--- config.mk ---
export PLATFORM = ihp-sg13g2
export DESIGN_NAME = signed_extrema_tracker
export DESIGN_NICKNAME = d
export VERILOG_FILES = /design/src/rtl/signed_extrema_tracker_pkg.sv /design/src/rtl/signed_extrema_tracker_signed_cmp.sv /design/src/rtl/signed_extrema_tracker.sv
export SDC_FILE = /design/constraint.sdc
export NUM_CORES = 1
export LEC_CHECK = 0
export BUFFER_PORTS_ARGS = -buffer_cell sg13g2_buf_4
export CAP_MARGIN = 20
export CORE_MARGIN = 24
export CORE_UTILIZATION = 43
export CTS_CLUSTER_SIZE = 6
export DETAILED_ROUTE_END_ITERATION = 6
export PLACE_DENSITY = 0.77
export SETUP_SLACK_MARGIN = 0.02
export SYNTH_ARGS = -nofsm -noshare
export SYNTH_HDL_FRONTEND = slang
export SYNTH_HIERARCHICAL = 1
export SYNTH_SLANG_ARGS = --single-unit
--- constraint.sdc ---
create_clock -name clk -period 3.4 [get_ports clk]
set_clock_uncertainty 0.05 [all_clocks]
set_input_delay 0.17 -clock clk [delete_from_list [all_inputs] [get_ports clk]]
set_output_delay 0.17 -clock clk [all_outputs]
set_load 0.01 [all_outputs]
--- src/rtl/signed_extrema_tracker_pkg.sv ---
// Shared types for the signed extrema tracker: FSM state encoding and the
// one-hot {g,e,l} compare result codes used by the top level.
package signed_extrema_tracker_pkg;

    // Window FSM: waiting for first sample, accumulating, holding a result.
    typedef enum logic [1:0] {
        ST_IDLE = 2'd0,
        ST_ACC  = 2'd1,
        ST_RPT  = 2'd2
    } state_t;

    // Compare result packed as {g, e, l}; exactly one bit is ever set.
    typedef logic [2:0] cmp_res_t;

    localparam cmp_res_t CMP_G = 3'b100;
    localparam cmp_res_t CMP_E = 3'b010;
    localparam cmp_res_t CMP_L = 3'b001;

endpackage : signed_extrema_tracker_pkg

--- src/rtl/signed_extrema_tracker_signed_cmp.sv ---
// Combinational signed two's-complement comparator: reports whether a is
// greater than, equal to or less than b. Exactly one of g/e/l is high.
module signed_cmp #(
    parameter int WIDTH = 4
) (
    input  logic [WIDTH-1:0] a,
    input  logic [WIDTH-1:0] b,
    output logic             g,
    output logic             e,
    output logic             l
);

    // Differing sign bits: the negative operand is smaller. Same sign: the
    // unsigned order of the full word matches the signed order.
    always_comb begin
        // NOTE: every output gets a default first so no path leaves one unassigned (no latch).
        g = 1'b0;
        e = 1'b0;
        l = 1'b0;
        if (a == b) begin
            e = 1'b1;
        end else if (a[WIDTH-1] != b[WIDTH-1]) begin
            if (a[WIDTH-1]) l = 1'b1;
            else            g = 1'b1;
        end else if (a > b) begin
            g = 1'b1;
        end else begin
            l = 1'b1;
        end
    end

endmodule : signed_cmp

--- src/rtl/signed_extrema_tracker.sv ---
// Signed extrema tracker: consumes a valid/ready stream of signed samples and
// reports, per window of WIN samples (or fewer when flushed), the maximum,
// the minimum, how often the maximum occurred and the sample count.
module signed_extrema_tracker
    import signed_extrema_tracker_pkg::*;
#(
    parameter  int WIDTH = 4,
    parameter  int WIN   = 8,
    localparam int CNT_W = $clog2(WIN + 1)
) (
    input  logic             clk,
    input  logic             rst_n,
    input  logic             in_valid,
    output logic             in_ready,
    input  logic [WIDTH-1:0] in_data,
    input  logic             flush,
    output logic             out_valid,
    input  logic             out_ready,
    output logic [WIDTH-1:0] out_max,
    output logic [WIDTH-1:0] out_min,
    output logic [CNT_W-1:0] out_nmax,
    output logic [CNT_W-1:0] out_cnt
);

    localparam logic [CNT_W-1:0] CNT_ONE = CNT_W'(1);
    localparam logic [CNT_W-1:0] CNT_WIN = CNT_W'(WIN);

    state_t           state;
    logic             accept;
    logic [CNT_W-1:0] cnt_inc;
    logic             max_g, max_e, max_l;
    logic             min_g, min_e, min_l;
    cmp_res_t         max_res;
    cmp_res_t         min_res;

    // The block stalls input only while a result is waiting to be taken.
    assign in_ready = (state != ST_RPT);
    assign accept   = in_valid & in_ready;
    assign cnt_inc  = out_cnt + CNT_ONE;

    // Incoming sample against the running maximum.
    signed_cmp #(.WIDTH(WIDTH)) u_cmp_max (
        .a (in_data),
        .b (out_max),
        .g (max_g),
        .e (max_e),
        .l (max_l)
    );

    // Incoming sample against the running minimum.
    signed_cmp #(.WIDTH(WIDTH)) u_cmp_min (
        .a (in_data),
        .b (out_min),
        .g (min_g),
        .e (min_e),
        .l (min_l)
    );

    assign max_res = {max_g, max_e, max_l};
    assign min_res = {min_g, min_e, min_l};

    // Window FSM; the running statistics double as the held output registers.
    always_ff @(posedge clk or negedge rst_n) begin
        if (!rst_n) begin
            // NOTE: async reset clears every register; a partial window is simply dropped.
            state     <= ST_IDLE;
            out_valid <= 1'b0;
            out_max   <= '0;
            out_min   <= '0;
            out_nmax  <= '0;
            out_cnt   <= '0;
        end else begin
            // NOTE: non-blocking assignments so every register samples pre-edge values.
            unique case (state)
                ST_IDLE: begin
                    // First sample seeds both extrema; empty flushes are ignored.
                    if (accept) begin
                        out_max  <= in_data;
                        out_min  <= in_data;
                        out_cnt  <= CNT_ONE;
                        out_nmax <= CNT_ONE;
                        if (WIN == 1 || flush) begin
                            state     <= ST_RPT;
                            out_valid <= 1'b1;
                        end else begin
                            state <= ST_ACC;
                        end
                    end
                end

                ST_ACC: begin
                    if (accept) begin
                        unique case (max_res)
                            CMP_G: begin
                                out_max  <= in_data;
                                out_nmax <= CNT_ONE;
                            end
                            CMP_E:   out_nmax <= out_nmax + CNT_ONE;
                            default: ;
                        endcase
                        if (min_res == CMP_L) out_min <= in_data;
                        out_cnt <= cnt_inc;
                        if (cnt_inc == CNT_WIN || flush) begin
                            state     <= ST_RPT;
                            out_valid <= 1'b1;
                        end
                    end else if (flush) begin
                        state     <= ST_RPT;
                        out_valid <= 1'b1;
                    end
                end

                ST_RPT: begin
                    // Result held stable until the consumer takes it.
                    if (out_ready) begin
                        state     <= ST_IDLE;
                        out_valid <= 1'b0;
                    end
                end

                default: begin
                    state     <= ST_IDLE;
                    out_valid <= 1'b0;
                end
            endcase
        end
    end

endmodule : signed_extrema_tracker

--- ihp-sg13g2_excerpts/config.mk ---
# From ihp-sg13g2/config.mk (excerpt)
# A value set with ?= is a default, which the design's own settings replace.
export DONT_USE_CELLS += \
sg13g2_lgcp_1 \
sg13g2_sighold \
sg13g2_slgcp_1 \
sg13g2_dfrbp_2
export CORE_MARGIN ?= 17.5
export PLACE_DENSITY ?= 0.65
export MIN_ROUTING_LAYER    ?= Metal2
export MAX_ROUTING_LAYER    ?= Metal5
--- ihp-sg13g2_excerpts/tech.lef ---
# From ihp-sg13g2/lef/sg13g2_tech.lef (excerpt)
LAYER Metal1
  TYPE ROUTING ;
  DIRECTION HORIZONTAL ;
  PITCH 0.42 ;
  WIDTH 0.16 ;
END Metal1
LAYER Metal2
  TYPE ROUTING ;
  DIRECTION VERTICAL ;
  PITCH 0.48 ;
  WIDTH 0.20 ;
END Metal2
LAYER Metal3
  TYPE ROUTING ;
  DIRECTION HORIZONTAL ;
  PITCH 0.42 ;
  WIDTH 0.20 ;
END Metal3
LAYER Metal4
  TYPE ROUTING ;
  DIRECTION VERTICAL ;
  PITCH 0.48 ;
  WIDTH 0.20 ;
END Metal4
LAYER Metal5
  TYPE ROUTING ;
  DIRECTION HORIZONTAL ;
  PITCH 0.42 ;
  WIDTH 0.20 ;
END Metal5
# From ihp-sg13g2/lef/sg13g2_stdcell.lef (excerpt)
SITE CoreSite
  CLASS CORE ;
  SIZE 0.48 BY 3.78 ;
END CoreSite
--- ihp-sg13g2_excerpts/setRC.tcl ---
# From ihp-sg13g2/setRC.tcl (excerpt)
# kohm/um and pF/um, for estimates until the routed wires are extracted.
set_layer_rc -layer Metal2 -resistance 2.53519E-03 -capacitance 1.69121E-04
set_layer_rc -layer Metal3 -resistance 1.54329E-03 -capacitance 1.82832E-04
set_layer_rc -layer Metal4 -resistance 6.31424E-04 -capacitance 1.66454E-04
set_layer_rc -layer Metal5 -resistance 6.84051E-04 -capacitance 8.57431E-05
set_wire_rc -signal -resistance 2.07259E-03 -capacitance 1.73072E-04
set_wire_rc -clock -resistance 2.48603E-03 -capacitance 1.44812E-04
--- ihp-sg13g2_excerpts/cells.lib ---
/* An excerpt, not the whole library; the values are those that the flow read. It holds, for a
   selection of cell families, the type with the most total area after synthesis. Some cells of the
   worst setup path after layout are included. Delay tables are given for some arcs of that path,
   cut to the rows and columns near its slews and loads. The other tables are samples, cut to their
   first index points. Everything else is left out. */
/* ihp-sg13g2/lib/sg13g2_stdcell_typ_1p20V_25C.lib */
library (sg13g2_stdcell_typ_1p20V_25C) {
  delay_model : table_lookup;
  capacitive_load_unit (1,pf);
  leakage_power_unit : "1pW";
  time_unit : "1ns";
  voltage_unit : "1V";
  nom_temperature : 25;
  nom_voltage : 1.2;
  operating_conditions (sg13g2_stdcell_typ_1p20V_25C) {
    process : 1;
    temperature : 25;
    voltage : 1.2;
  }
  lu_table_template (TIMING_DELAY_7x7ds1) {
    variable_1 : input_net_transition;
    variable_2 : total_output_net_capacitance;
  }
  power_lut_template (passive_POWER_7x1ds1) {
    variable_1 : input_transition_time;
  }
  cell (sg13g2_a21oi_1) {
    area : 9.072;
    cell_leakage_power : 114.477;
    pin (Y) {
      direction : "output";
      function : "!((A1*A2)+B1)";
    }
    pin (A1) {
      direction : "input";
      capacitance : 0.00301392;
      rise_capacitance : 0.00298592;
      fall_capacitance : 0.00304192;
    }
    pin (A2) {
      direction : "input";
      capacitance : 0.00304949;
      rise_capacitance : 0.00309582;
      fall_capacitance : 0.00300316;
    }
    pin (B1) {
      direction : "input";
      capacitance : 0.00287829;
      rise_capacitance : 0.0029488;
      fall_capacitance : 0.00280779;
    }
  }
  cell (sg13g2_dfrbpq_1) {
    area : 48.9888;
    cell_leakage_power : 510.516;
    pin (Q) {
      direction : "output";
      function : "IQ";
      timing () {
        related_pin : "CLK";
        timing_sense : non_unate;
        timing_type : rising_edge;
        cell_rise (TIMING_DELAY_7x7ds1) {
          index_1 ("0.0186, 0.0966");
          index_2 ("0.001, 0.0234");
          values ( \
            "0.156312, 0.221556", \
            "0.193883, 0.259702" \
          );
        }
      }
    }
    pin (CLK) {
      direction : "input";
      capacitance : 0.00276968;
      rise_capacitance : 0.00296935;
      fall_capacitance : 0.00253673;
      internal_power () {
        rise_power (passive_POWER_7x1ds1) {
          index_1 ("0.0186, 0.0966");
          values ( \
            "0.0110468, 0.0106605" \
          );
        }
      }
    }
    pin (D) {
      direction : "input";
      capacitance : 0.00141962;
      rise_capacitance : 0.00140953;
      fall_capacitance : 0.00142972;
    }
    pin (RESET_B) {
      direction : "input";
      capacitance : 0.00508666;
      rise_capacitance : 0.00509659;
      fall_capacitance : 0.00507838;
    }
    ff (IQ,IQN) {
      clear : "RESET_B'";
      clocked_on : "CLK";
      next_state : "D";
    }
  }
  cell (sg13g2_mux2_1) {
    area : 18.144;
    cell_leakage_power : 246.339;
    pin (X) {
      direction : "output";
      function : "(!S*A0)+(S*A1)";
    }
    pin (A0) {
      direction : "input";
      capacitance : 0.00278055;
      rise_capacitance : 0.00282301;
      fall_capacitance : 0.00273808;
    }
    pin (A1) {
      direction : "input";
      capacitance : 0.00288461;
      rise_capacitance : 0.0029269;
      fall_capacitance : 0.00284232;
    }
    pin (S) {
      direction : "input";
      capacitance : 0.00505031;
      rise_capacitance : 0.00509659;
      fall_capacitance : 0.00500403;
    }
  }
  cell (sg13g2_nand2b_1) {
    area : 9.072;
    pin (Y) {
      direction : "output";
      function : "!(!A_N*B)";
      timing () {
        related_pin : "B";
        timing_sense : negative_unate;
        timing_type : combinational;
        cell_fall (TIMING_DELAY_7x7ds1) {
          index_1 ("0.0966, 0.174, 0.3294");
          index_2 ("0.001, 0.0234");
          values ( \
            "0.0611691, 0.167966", \
            "0.0754259, 0.198831", \
            "0.0940075, 0.24977" \
          );
        }
      }
    }
    pin (A_N) {
      direction : "input";
      capacitance : 0.00224218;
      rise_capacitance : 0.0022721;
      fall_capacitance : 0.00221226;
    }
    pin (B) {
      direction : "input";
      capacitance : 0.00302537;
      rise_capacitance : 0.00314371;
      fall_capacitance : 0.00290704;
    }
  }
  cell (sg13g2_nand2b_2) {
    area : 14.5152;
    pin (Y) {
      direction : "output";
      function : "!(!A_N*B)";
      timing () {
        related_pin : "A_N";
        timing_sense : positive_unate;
        timing_type : combinational;
        cell_rise (TIMING_DELAY_7x7ds1) {
          index_1 ("0.0186, 0.0966");
          index_2 ("0.001, 0.0468, 0.078");
          values ( \
            "0.0679004, 0.13623, 0.179769", \
            "0.107314, 0.176272, 0.219833" \
          );
        }
      }
    }
    pin (A_N) {
      direction : "input";
      capacitance : 0.00219968;
      rise_capacitance : 0.00223209;
      fall_capacitance : 0.00216728;
    }
    pin (B) {
      direction : "input";
      capacitance : 0.00561566;
      rise_capacitance : 0.00570838;
      fall_capacitance : 0.00552294;
    }
  }
  cell (sg13g2_nand3b_1) {
    area : 12.7008;
    pin (Y) {
      direction : "output";
      function : "!(!A_N*B*C)";
      timing () {
        related_pin : "C";
        timing_sense : negative_unate;
        timing_type : combinational;
        cell_rise (TIMING_DELAY_7x7ds1) {
          index_1 ("0.0966, 0.174");
          index_2 ("0.001, 0.0234, 0.039");
          values ( \
            "0.0621269, 0.139847, 0.18431", \
            "0.0798479, 0.175476, 0.224255" \
          );
        }
      }
    }
    pin (A_N) {
      direction : "input";
      capacitance : 0.00222256;
      rise_capacitance : 0.00225252;
      fall_capacitance : 0.00219259;
    }
    pin (B) {
      direction : "input";
      capacitance : 0.00297309;
      rise_capacitance : 0.00307879;
      fall_capacitance : 0.00286738;
    }
    pin (C) {
      direction : "input";
      capacitance : 0.00298984;
      rise_capacitance : 0.00311115;
      fall_capacitance : 0.00286853;
    }
  }
  cell (sg13g2_nand4_1) {
    area : 10.8864;
    pin (Y) {
      direction : "output";
      function : "!(A*B*C*D)";
      timing () {
        related_pin : "C";
        timing_sense : negative_unate;
        timing_type : combinational;
        cell_fall (TIMING_DELAY_7x7ds1) {
          index_1 ("0.0186, 0.0966, 0.174, 0.3294, 0.6408");
          index_2 ("0.001, 0.0234");
          values ( \
            "0.0791897, 0.257114", \
            "0.10484, 0.287102", \
            "0.122763, 0.31317", \
            "0.149237, 0.359991", \
            "0.184844, 0.43981" \
          );
        }
      }
    }
    pin (A) {
      direction : "input";
      capacitance : 0.00287103;
      rise_capacitance : 0.00290247;
      fall_capacitance : 0.00283958;
    }
    pin (B) {
      direction : "input";
      capacitance : 0.00301034;
      rise_capacitance : 0.00310698;
      fall_capacitance : 0.00291369;
    }
    pin (C) {
      direction : "input";
      capacitance : 0.00302907;
      rise_capacitance : 0.00313842;
      fall_capacitance : 0.00291972;
    }
    pin (D) {
      direction : "input";
      capacitance : 0.00299934;
      rise_capacitance : 0.00312127;
      fall_capacitance : 0.00287742;
    }
  }
  cell (sg13g2_nor3_1) {
    area : 9.072;
    pin (Y) {
      direction : "output";
      function : "!(A+B+C)";
      timing () {
        related_pin : "B";
        timing_sense : negative_unate;
        timing_type : combinational;
        cell_rise (TIMING_DELAY_7x7ds1) {
          index_1 ("0.0186, 0.0966");
          index_2 ("0.001, 0.0234");
          values ( \
            "0.0713288, 0.270165", \
            "0.0964829, 0.298894" \
          );
        }
      }
    }
    pin (A) {
      direction : "input";
      capacitance : 0.00301098;
      rise_capacitance : 0.00297013;
      fall_capacitance : 0.00305182;
    }
    pin (B) {
      direction : "input";
      capacitance : 0.00302226;
      rise_capacitance : 0.00301265;
      fall_capacitance : 0.00303188;
    }
    pin (C) {
      direction : "input";
      capacitance : 0.00289876;
      rise_capacitance : 0.00297618;
      fall_capacitance : 0.00282134;
    }
  }
}
# Yosys cells after proc, flatten, opt, wreduce, memory -nomap -nowiden
# Index checks and enable logic that the tools add are counted.
[word_totals]
ff_bits = 19
inputBits = 9
output_inout_bits = 18
word_cells = 81
[op_classes]
n_eq_ne = 19
order_cmp = 2
bitwise_logic = 1
mux = 42
reduce_logical = 9
n_addsub = 2
[ops]
columns = ["operator", "n"]
rows = [
  ["case mux 4 bit (2 select lines)", 5],
  ["two-way mux 4 bit", 8],
  ["two-way mux 1 bit", 21],
  ["AND reduction 4 bit", 4],
  ["two-way mux 2 bit", 6],
  ["inequality test 2 bit, second input constant", 5],
  ["adder 4 x 1 -> 4 bit, second input constant", 2],
  ["== test 4 bit", 2],
  ["greater-than comparator 4 bit", 2],
  ["inequality test 3 bit, second input constant", 2],
  ["case mux 2 bit (3 select lines)", 1],
  ["AND reduction 3 bit", 2],
  ["== test 4 bit, second input constant", 1],
  ["== test 3 x 1 -> 1 bit, second input constant", 1],
  ["== test 3 x 2 -> 1 bit, second input constant", 1],
  ["== test 3 bit, second input constant", 1],
  ["inequality test 3 x 1 -> 1 bit, second input constant", 1],
  ["case mux 1 bit (3 select lines)", 1],
  ["== test 2 x 1 -> 1 bit, second input constant", 1],
  ["== test 2 bit, second input constant", 1],
  ["logical NOT 2 bit", 1],
  ["inequality test 1 bit", 2],
  ["inequality test 2 x 1 -> 1 bit, second input constant", 1],
  ["nonzero test 2 bit", 1],
  ["2 further kinds", 2],
]

# Longest topological paths before layout
[depth]
depth_word = 8
depth_mapped = 8
ltp_nobuf = 8

# By module
# The synthesis kept the hierarchy.
[modules_own_cells]
columns = ["mod", "seq_area_each_um2", "cells_per_inst", "instances", "area_per_inst_um2"]
rows = [
  ["signed_extrema_tracker", 930.8, 96, 1, 1700.1],
  ["signed_cmp", 0.0, 27, 2, 268.5],
]

# Worst setup path before layout
# No wires, ideal clock.
[synth_timing]
kind = "reg-to-reg"
startpoint = "reg out_max[2]"
endpoint = "reg out_nmax[2]"
setup_slack_ps = 2085
arrival_time_ps = 1142
n_path_buf = 0
synth_period_minus_slack_ps = 1315
setup_ps = 123
stages_incl_launch_ff = 8
required_ps = 3227
cell_sequence = "dfrbpq_1 -> nand2b_2 -> nand4_1 -> nor4_2 -> nand2b_1 -> nor3_1 -> nand4_1 -> nand3b_1"
[synth_between]
word_cells_on_any_way = 16
classes_between = "1 x order compare; 4 x eq/ne; 10 x mux; 1 x reduce/logical"
[synth_lines]
columns = ["element", "line_no", "text"]
rows = [
  ["start: declaration", "signed_extrema_tracker.sv:19", "output logic [WIDTH-1:0] out_max,"],
  ["start signal: assignment", "signed_extrema_tracker.sv:78", "out_max <= in_data;"],
  ["start signal: assignment", "signed_extrema_tracker.sv:95", "out_max <= in_data;"],
  ["== test 4 bit (*)", "signed_extrema_tracker_signed_cmp.sv:20", "if (a == b) begin"],
  ["two-way mux 1 bit (*)", "signed_extrema_tracker_signed_cmp.sv:20", ""],
  ["via max_e", "signed_extrema_tracker.sv:31", "logic max_g, max_e, max_l;"],
  ["== test 3 x 2 -> 1 bit or == test 3 bit (tied branches)", "signed_extrema_tracker.sv:93", "unique case (max_res)"],
  ["case mux 4 bit (2 select lines)", "signed_extrema_tracker.sv:93", ""],
  ["two-way mux 4 bit", "signed_extrema_tracker.sv:92", "if (accept) begin"],
  ["case mux 4 bit (2 select lines)", "signed_extrema_tracker.sv:74", "unique case (state)"],
  ["end signal: assignment", "signed_extrema_tracker.sv:98", "CMP_E: out_nmax <= out_nmax + CNT_ONE;"],
  ["end: declaration", "signed_extrema_tracker.sv:21", "output logic [CNT_W-1:0] out_nmax,"],
]
# Mark *: on every way through the listed nets, which the timed path passes. The rest lies on a longest branch. The select of a mux whose other input is x is not followed.
# A chain may end at the register's enable or synchronous reset.

# Worst setup path after layout
# Same ends and word-level chain as after synthesis.

# Cells and area after synthesis, for the excerpt's cell types
[synth_cell_usage]
columns = ["lib_cell", "n", "area_um2"]
rows = [
  ["dfrbpq_1", 19, 930.8],
  ["mux2_1", 8, 145.2],
  ["a21oi_1", 14, 127.0],
  ["nand2b_1", 8, 72.6],
  ["nor3_1", 7, 63.5],
  ["nand2b_2", 4, 58.1],
  ["nand4_1", 4, 43.5],
  ["nand3b_1", 3, 38.1],
  ["other types (16)", 83, 758.4],
  ["total", 150, 2237.2],
]

# Slew, load and delay along the final worst setup path
# Loads are pin plus wire capacitance. Wire resistance can move a delay away from a plain table lookup.
[layout_path_start]
kind = "reg-to-reg"
launch_clk_at_ns = 0.1879
[layout_arcs]
columns = ["lib_cell", "pins", "edge_in_out", "wire_delay_in_ns", "in_slew_ns", "fanout", "load_cap_pF", "arc_delay_ns"]
rows = [
  ["dfrbpq_1", "CLK to Q", "rise to rise", 0.0000, 0.0417, 4, 0.0211, 0.2260],
  ["nand2b_2", "A_N to Y", "rise to rise", 0.0002, 0.0928, 4, 0.0181, 0.1311],
  ["nand4_1", "C to Y", "rise to fall", 0.0002, 0.0539, 1, 0.0077, 0.1449],
  ["nor4_2", "A to Y", "fall to rise", 0.0001, 0.1210, 3, 0.0135, 0.2172],
  ["nand2b_1", "B to Y", "rise to fall", 0.0001, 0.1704, 2, 0.0070, 0.1076],
  ["nor3_1", "B to Y", "fall to rise", 0.0000, 0.0681, 4, 0.0184, 0.2431],
  ["nand4_1", "C to Y", "rise to fall", 0.0002, 0.2590, 1, 0.0054, 0.1771],
  ["nand3b_1", "C to Y", "fall to rise", 0.0000, 0.1194, 1, 0.0020, 0.0711],
]
[layout_capture]
arrival_time_ns = 1.5068
required_ns = 3.4128
setup_slack_ns = 1.9059

==> flow_summary.toml <==
[status]
status = "complete, no violations"

[clock_network]
postCtsResizedCells = 0
cts_hold_buf = 0
cts_tree = "done"
cts_setup_buffers = 0
numCtsBuffers = 5
root_buffer = "buf_4"
cts_sinks = 19
clk_path_buf_depth = 2
htreeDepth = 2
clk_latency_ps = 190
clk_pin_slew_worst_paths_ps = 40

[timing]
finalSetupTns_ps = 0
rsz0062_at_grt = "no"
drv_fanout = 0
fin_crit_sh_pct = 43.94
setup_viol = 0
max_freq_ghz = 0.6693
hold_violations = 0
postLayoutSetupSlackWorst_ps = 1906
drv_slew = 0
worst_pin_slew_ps = 316.0
slew_headroom_pct = 87.40
fin_crit_ps = 1494
whs_ps = 73.95

[global_route]
grt_pass1_wl_um = 7207
grt_pass1_vias = 1136
antenna_found_initial = 0
grt_max_degree = 9
track_usage_pct = 4.529
grt.overflow.total = 0

[synth]
netlist_area_sq_um = 2237
synth_comb_area_leader = "simple AND/OR/NAND/NOR gates"
ys_warn_count = 5
netlist-cell-type-count = 24
syn_nets = 159
yosys.area_share.simple_pct = 30.01
synth_compound_area_share_pct = 14.68
synthCells = 150
synthMuxAreaShare_pct = 6.488
avgSynthCellArea_sq_um = 14.91
synth-seq-cells = 19
synth-xor-area-share_pct = 1.946
seq_area_frac_synth_pct = 41.61

[detailed_routing]
vias_per_cell = 6.369
drc = 0
vias = 1191
dr.pass1.iters = 4
routedWlPerCell_um = 24.05
wirelength_metal2_um = 2283
dr_wl_metal3_um = 2129
routed_wl_um = 4497
ant_nets = 0
dr.first_iter.drc_count = 84
wl_metal4_um = 74

[placed_design]
port_buffers = 26
finalWeightedCongestion = 0.5382
dp_hpwl_um = 3628
place_area_sq_um = 2635
pre_cts_ws_ps = 1902

[cells_and_area]
finish.instance_area_sq_um = 2713
fillCellCount = 282
regArea_sq_um = 930.8
multiInputGateArea_sq_um = 1188
drive_gt1_share_pct = 20.86
n_antenna_cell = 0
areaGrowthSynthToFinish_pct = 21.25
layout.nets = 197

[worst_setup_path]
crit_path_max_incr_delay_ps = 240
cp_cell_sequence = "nand2b_2, nand4_1, nor4_2, nand2b_1, nor3_1, nand4_1, nand3b_1"
startpoint = "out_max[2]$_DFFE_PN0P_"
worst-endpoint-required_ps = 3410
end_kind = "register"
rr_startpoint = "out_max[2]$_DFFE_PN0P_"
critPathKind = "register to register"
worstPathMaxFanout = 4
cp.arrival_ps = 1510
cpMostUsedCell = "nand4_1"
crit_path_start_kind = "register"
crit_slowest_cell = "nor3_1"

[pwr]
power_leakage_nw = 151.3
powerDensity_nw_per_um2 = 347.4
total_power_mw = 0.9423
peakVddDrop_mv = 1.737

[floorplanning]
rows = 18
die-area_sq_um = 14430
die_y_um = 120.1
die_w_um = 120.1
ios = 27
start_util_pct = 45.67
taps = 0
coreArea_sq_um = 4899

[run]
cap_viol_max_count = 0

[min_path]
hp-start = "flush"
hold_class = "primary input to register"
[cell families after synthesis]
logic type	after synthesis
AND/OR/NAND/NOR	69
buffers and inverters	18
flip-flops	19
XOR/XNOR	3
multiplexers	8
AO/OA/AOI/OAI	33
[Yosys cell counts]
cell	n	area, sq um
nand2b_1	8	72.58
nor4_1	1	10.89
inv_2	1	7.258
nor3_1	7	63.50
nand2_1	14	101.6
nor4_2	2	43.55
dfrbpq_1	19	930.8
inv_1	16	87.09
xor2_1	2	29.03
a21o_1	2	25.40
nand2b_2	4	58.06
o21ai_1	13	117.9
xnor2_1	1	14.52
nor2_1	10	72.58
nand3b_1	3	38.10
a21oi_1	14	127.0
nor2b_2	1	12.70
buf_8	1	23.59
nand3_1	6	54.43
or3_1	5	63.50
nand4_1	4	43.55
a221oi_1	4	58.06
mux2_1	8	145.2
nor2b_1	4	36.29
[power breakdown]
part	switching, mW	internal, mW
registers	0.0730	0.410
logic	0.160	0.195
clock network	0.0490	0.0548
total	0.282	0.660
[stage by stage]
step / instances / util, %
finish: 187 / 55.37
global route: 187 / 55.37
CTS: 187 / 55.37
detailed placement: 181 / 53.78
global placement: 181 / 53.78
floorplan: 150 / -
[layout make-up]
type	instances	area share, %
clock inverters	1	0.2007
flip-flops and latches	19	34.31
repair buffers	32	15.52
inverters	17	3.478
multi-input cells	113	43.81
clock buffers	5	2.676
[placed cells by master (no fill, tap or decap)]
cell type,synthesis,layout
a21o_1,2,2
a21oi_1,14,14
a221oi_1,4,4
buf_1,0,6
buf_4,0,31
dfrbpq_1,19,19
inv_1,16,17
inv_2,1,1
mux2_1,8,8
nand2_1,14,14
nand2b_1,8,8
nand2b_2,4,4
nand3_1,6,6
nand3b_1,3,3
nand4_1,4,4
nor2_1,10,10
nor2b_1,4,4
nor2b_2,1,1
nor3_1,7,7
nor4_1,1,1
nor4_2,2,2
o21ai_1,13,13
or3_1,5,5
xnor2_1,1,1
xor2_1,2,2
[flip-flops by register name, summed over array words and instances, names as in the netlist]
| name | flops |
|---|---|
| state | 2 |
| out_nmax | 4 |
| out_valid | 1 |
| out_min | 4 |
| out_max | 4 |
| out_cnt | 4 |
[critical path, delay by kind of cell (launching register included)]
family	cells	cell delay (ps)
simple gates	7	1090
flops	1	230
[per-layer routing]
layer / GRT usage [%] / part of all wire (%) / vias to the layer above
Metal1: - / - / 615
Metal2: 10.96 / 51 / 548
Metal3: 7.520 / 47 / 23
Metal4: 0 / 1.6 / 5
Metal5: 0 / 0.22 / -
[final timing paths]
| kind | cells after the start | slack (ps) | to |
|---|---|---|---|
| worst max-delay path | 7 | 1910 | out_nmax[2]$_DFFE_PN0P_ |
| max in group asynchronous | 3 | 2680 | out_min[1]$_DFFE_PN0P_ |
| min in group asynchronous | 1 | 150 | out_max[0]$_DFFE_PN0P_ |
| worst max register to register | 7 | 1910 | out_nmax[2]$_DFFE_PN0P_ |
| worst min-delay path | 2 | 70 | state[0]$_DFFE_PN0P_ |
| worst min register to register | 2 | 280 | out_cnt[2]$_DFFE_PN0P_ |
Power figures use the tool's default switching activity.
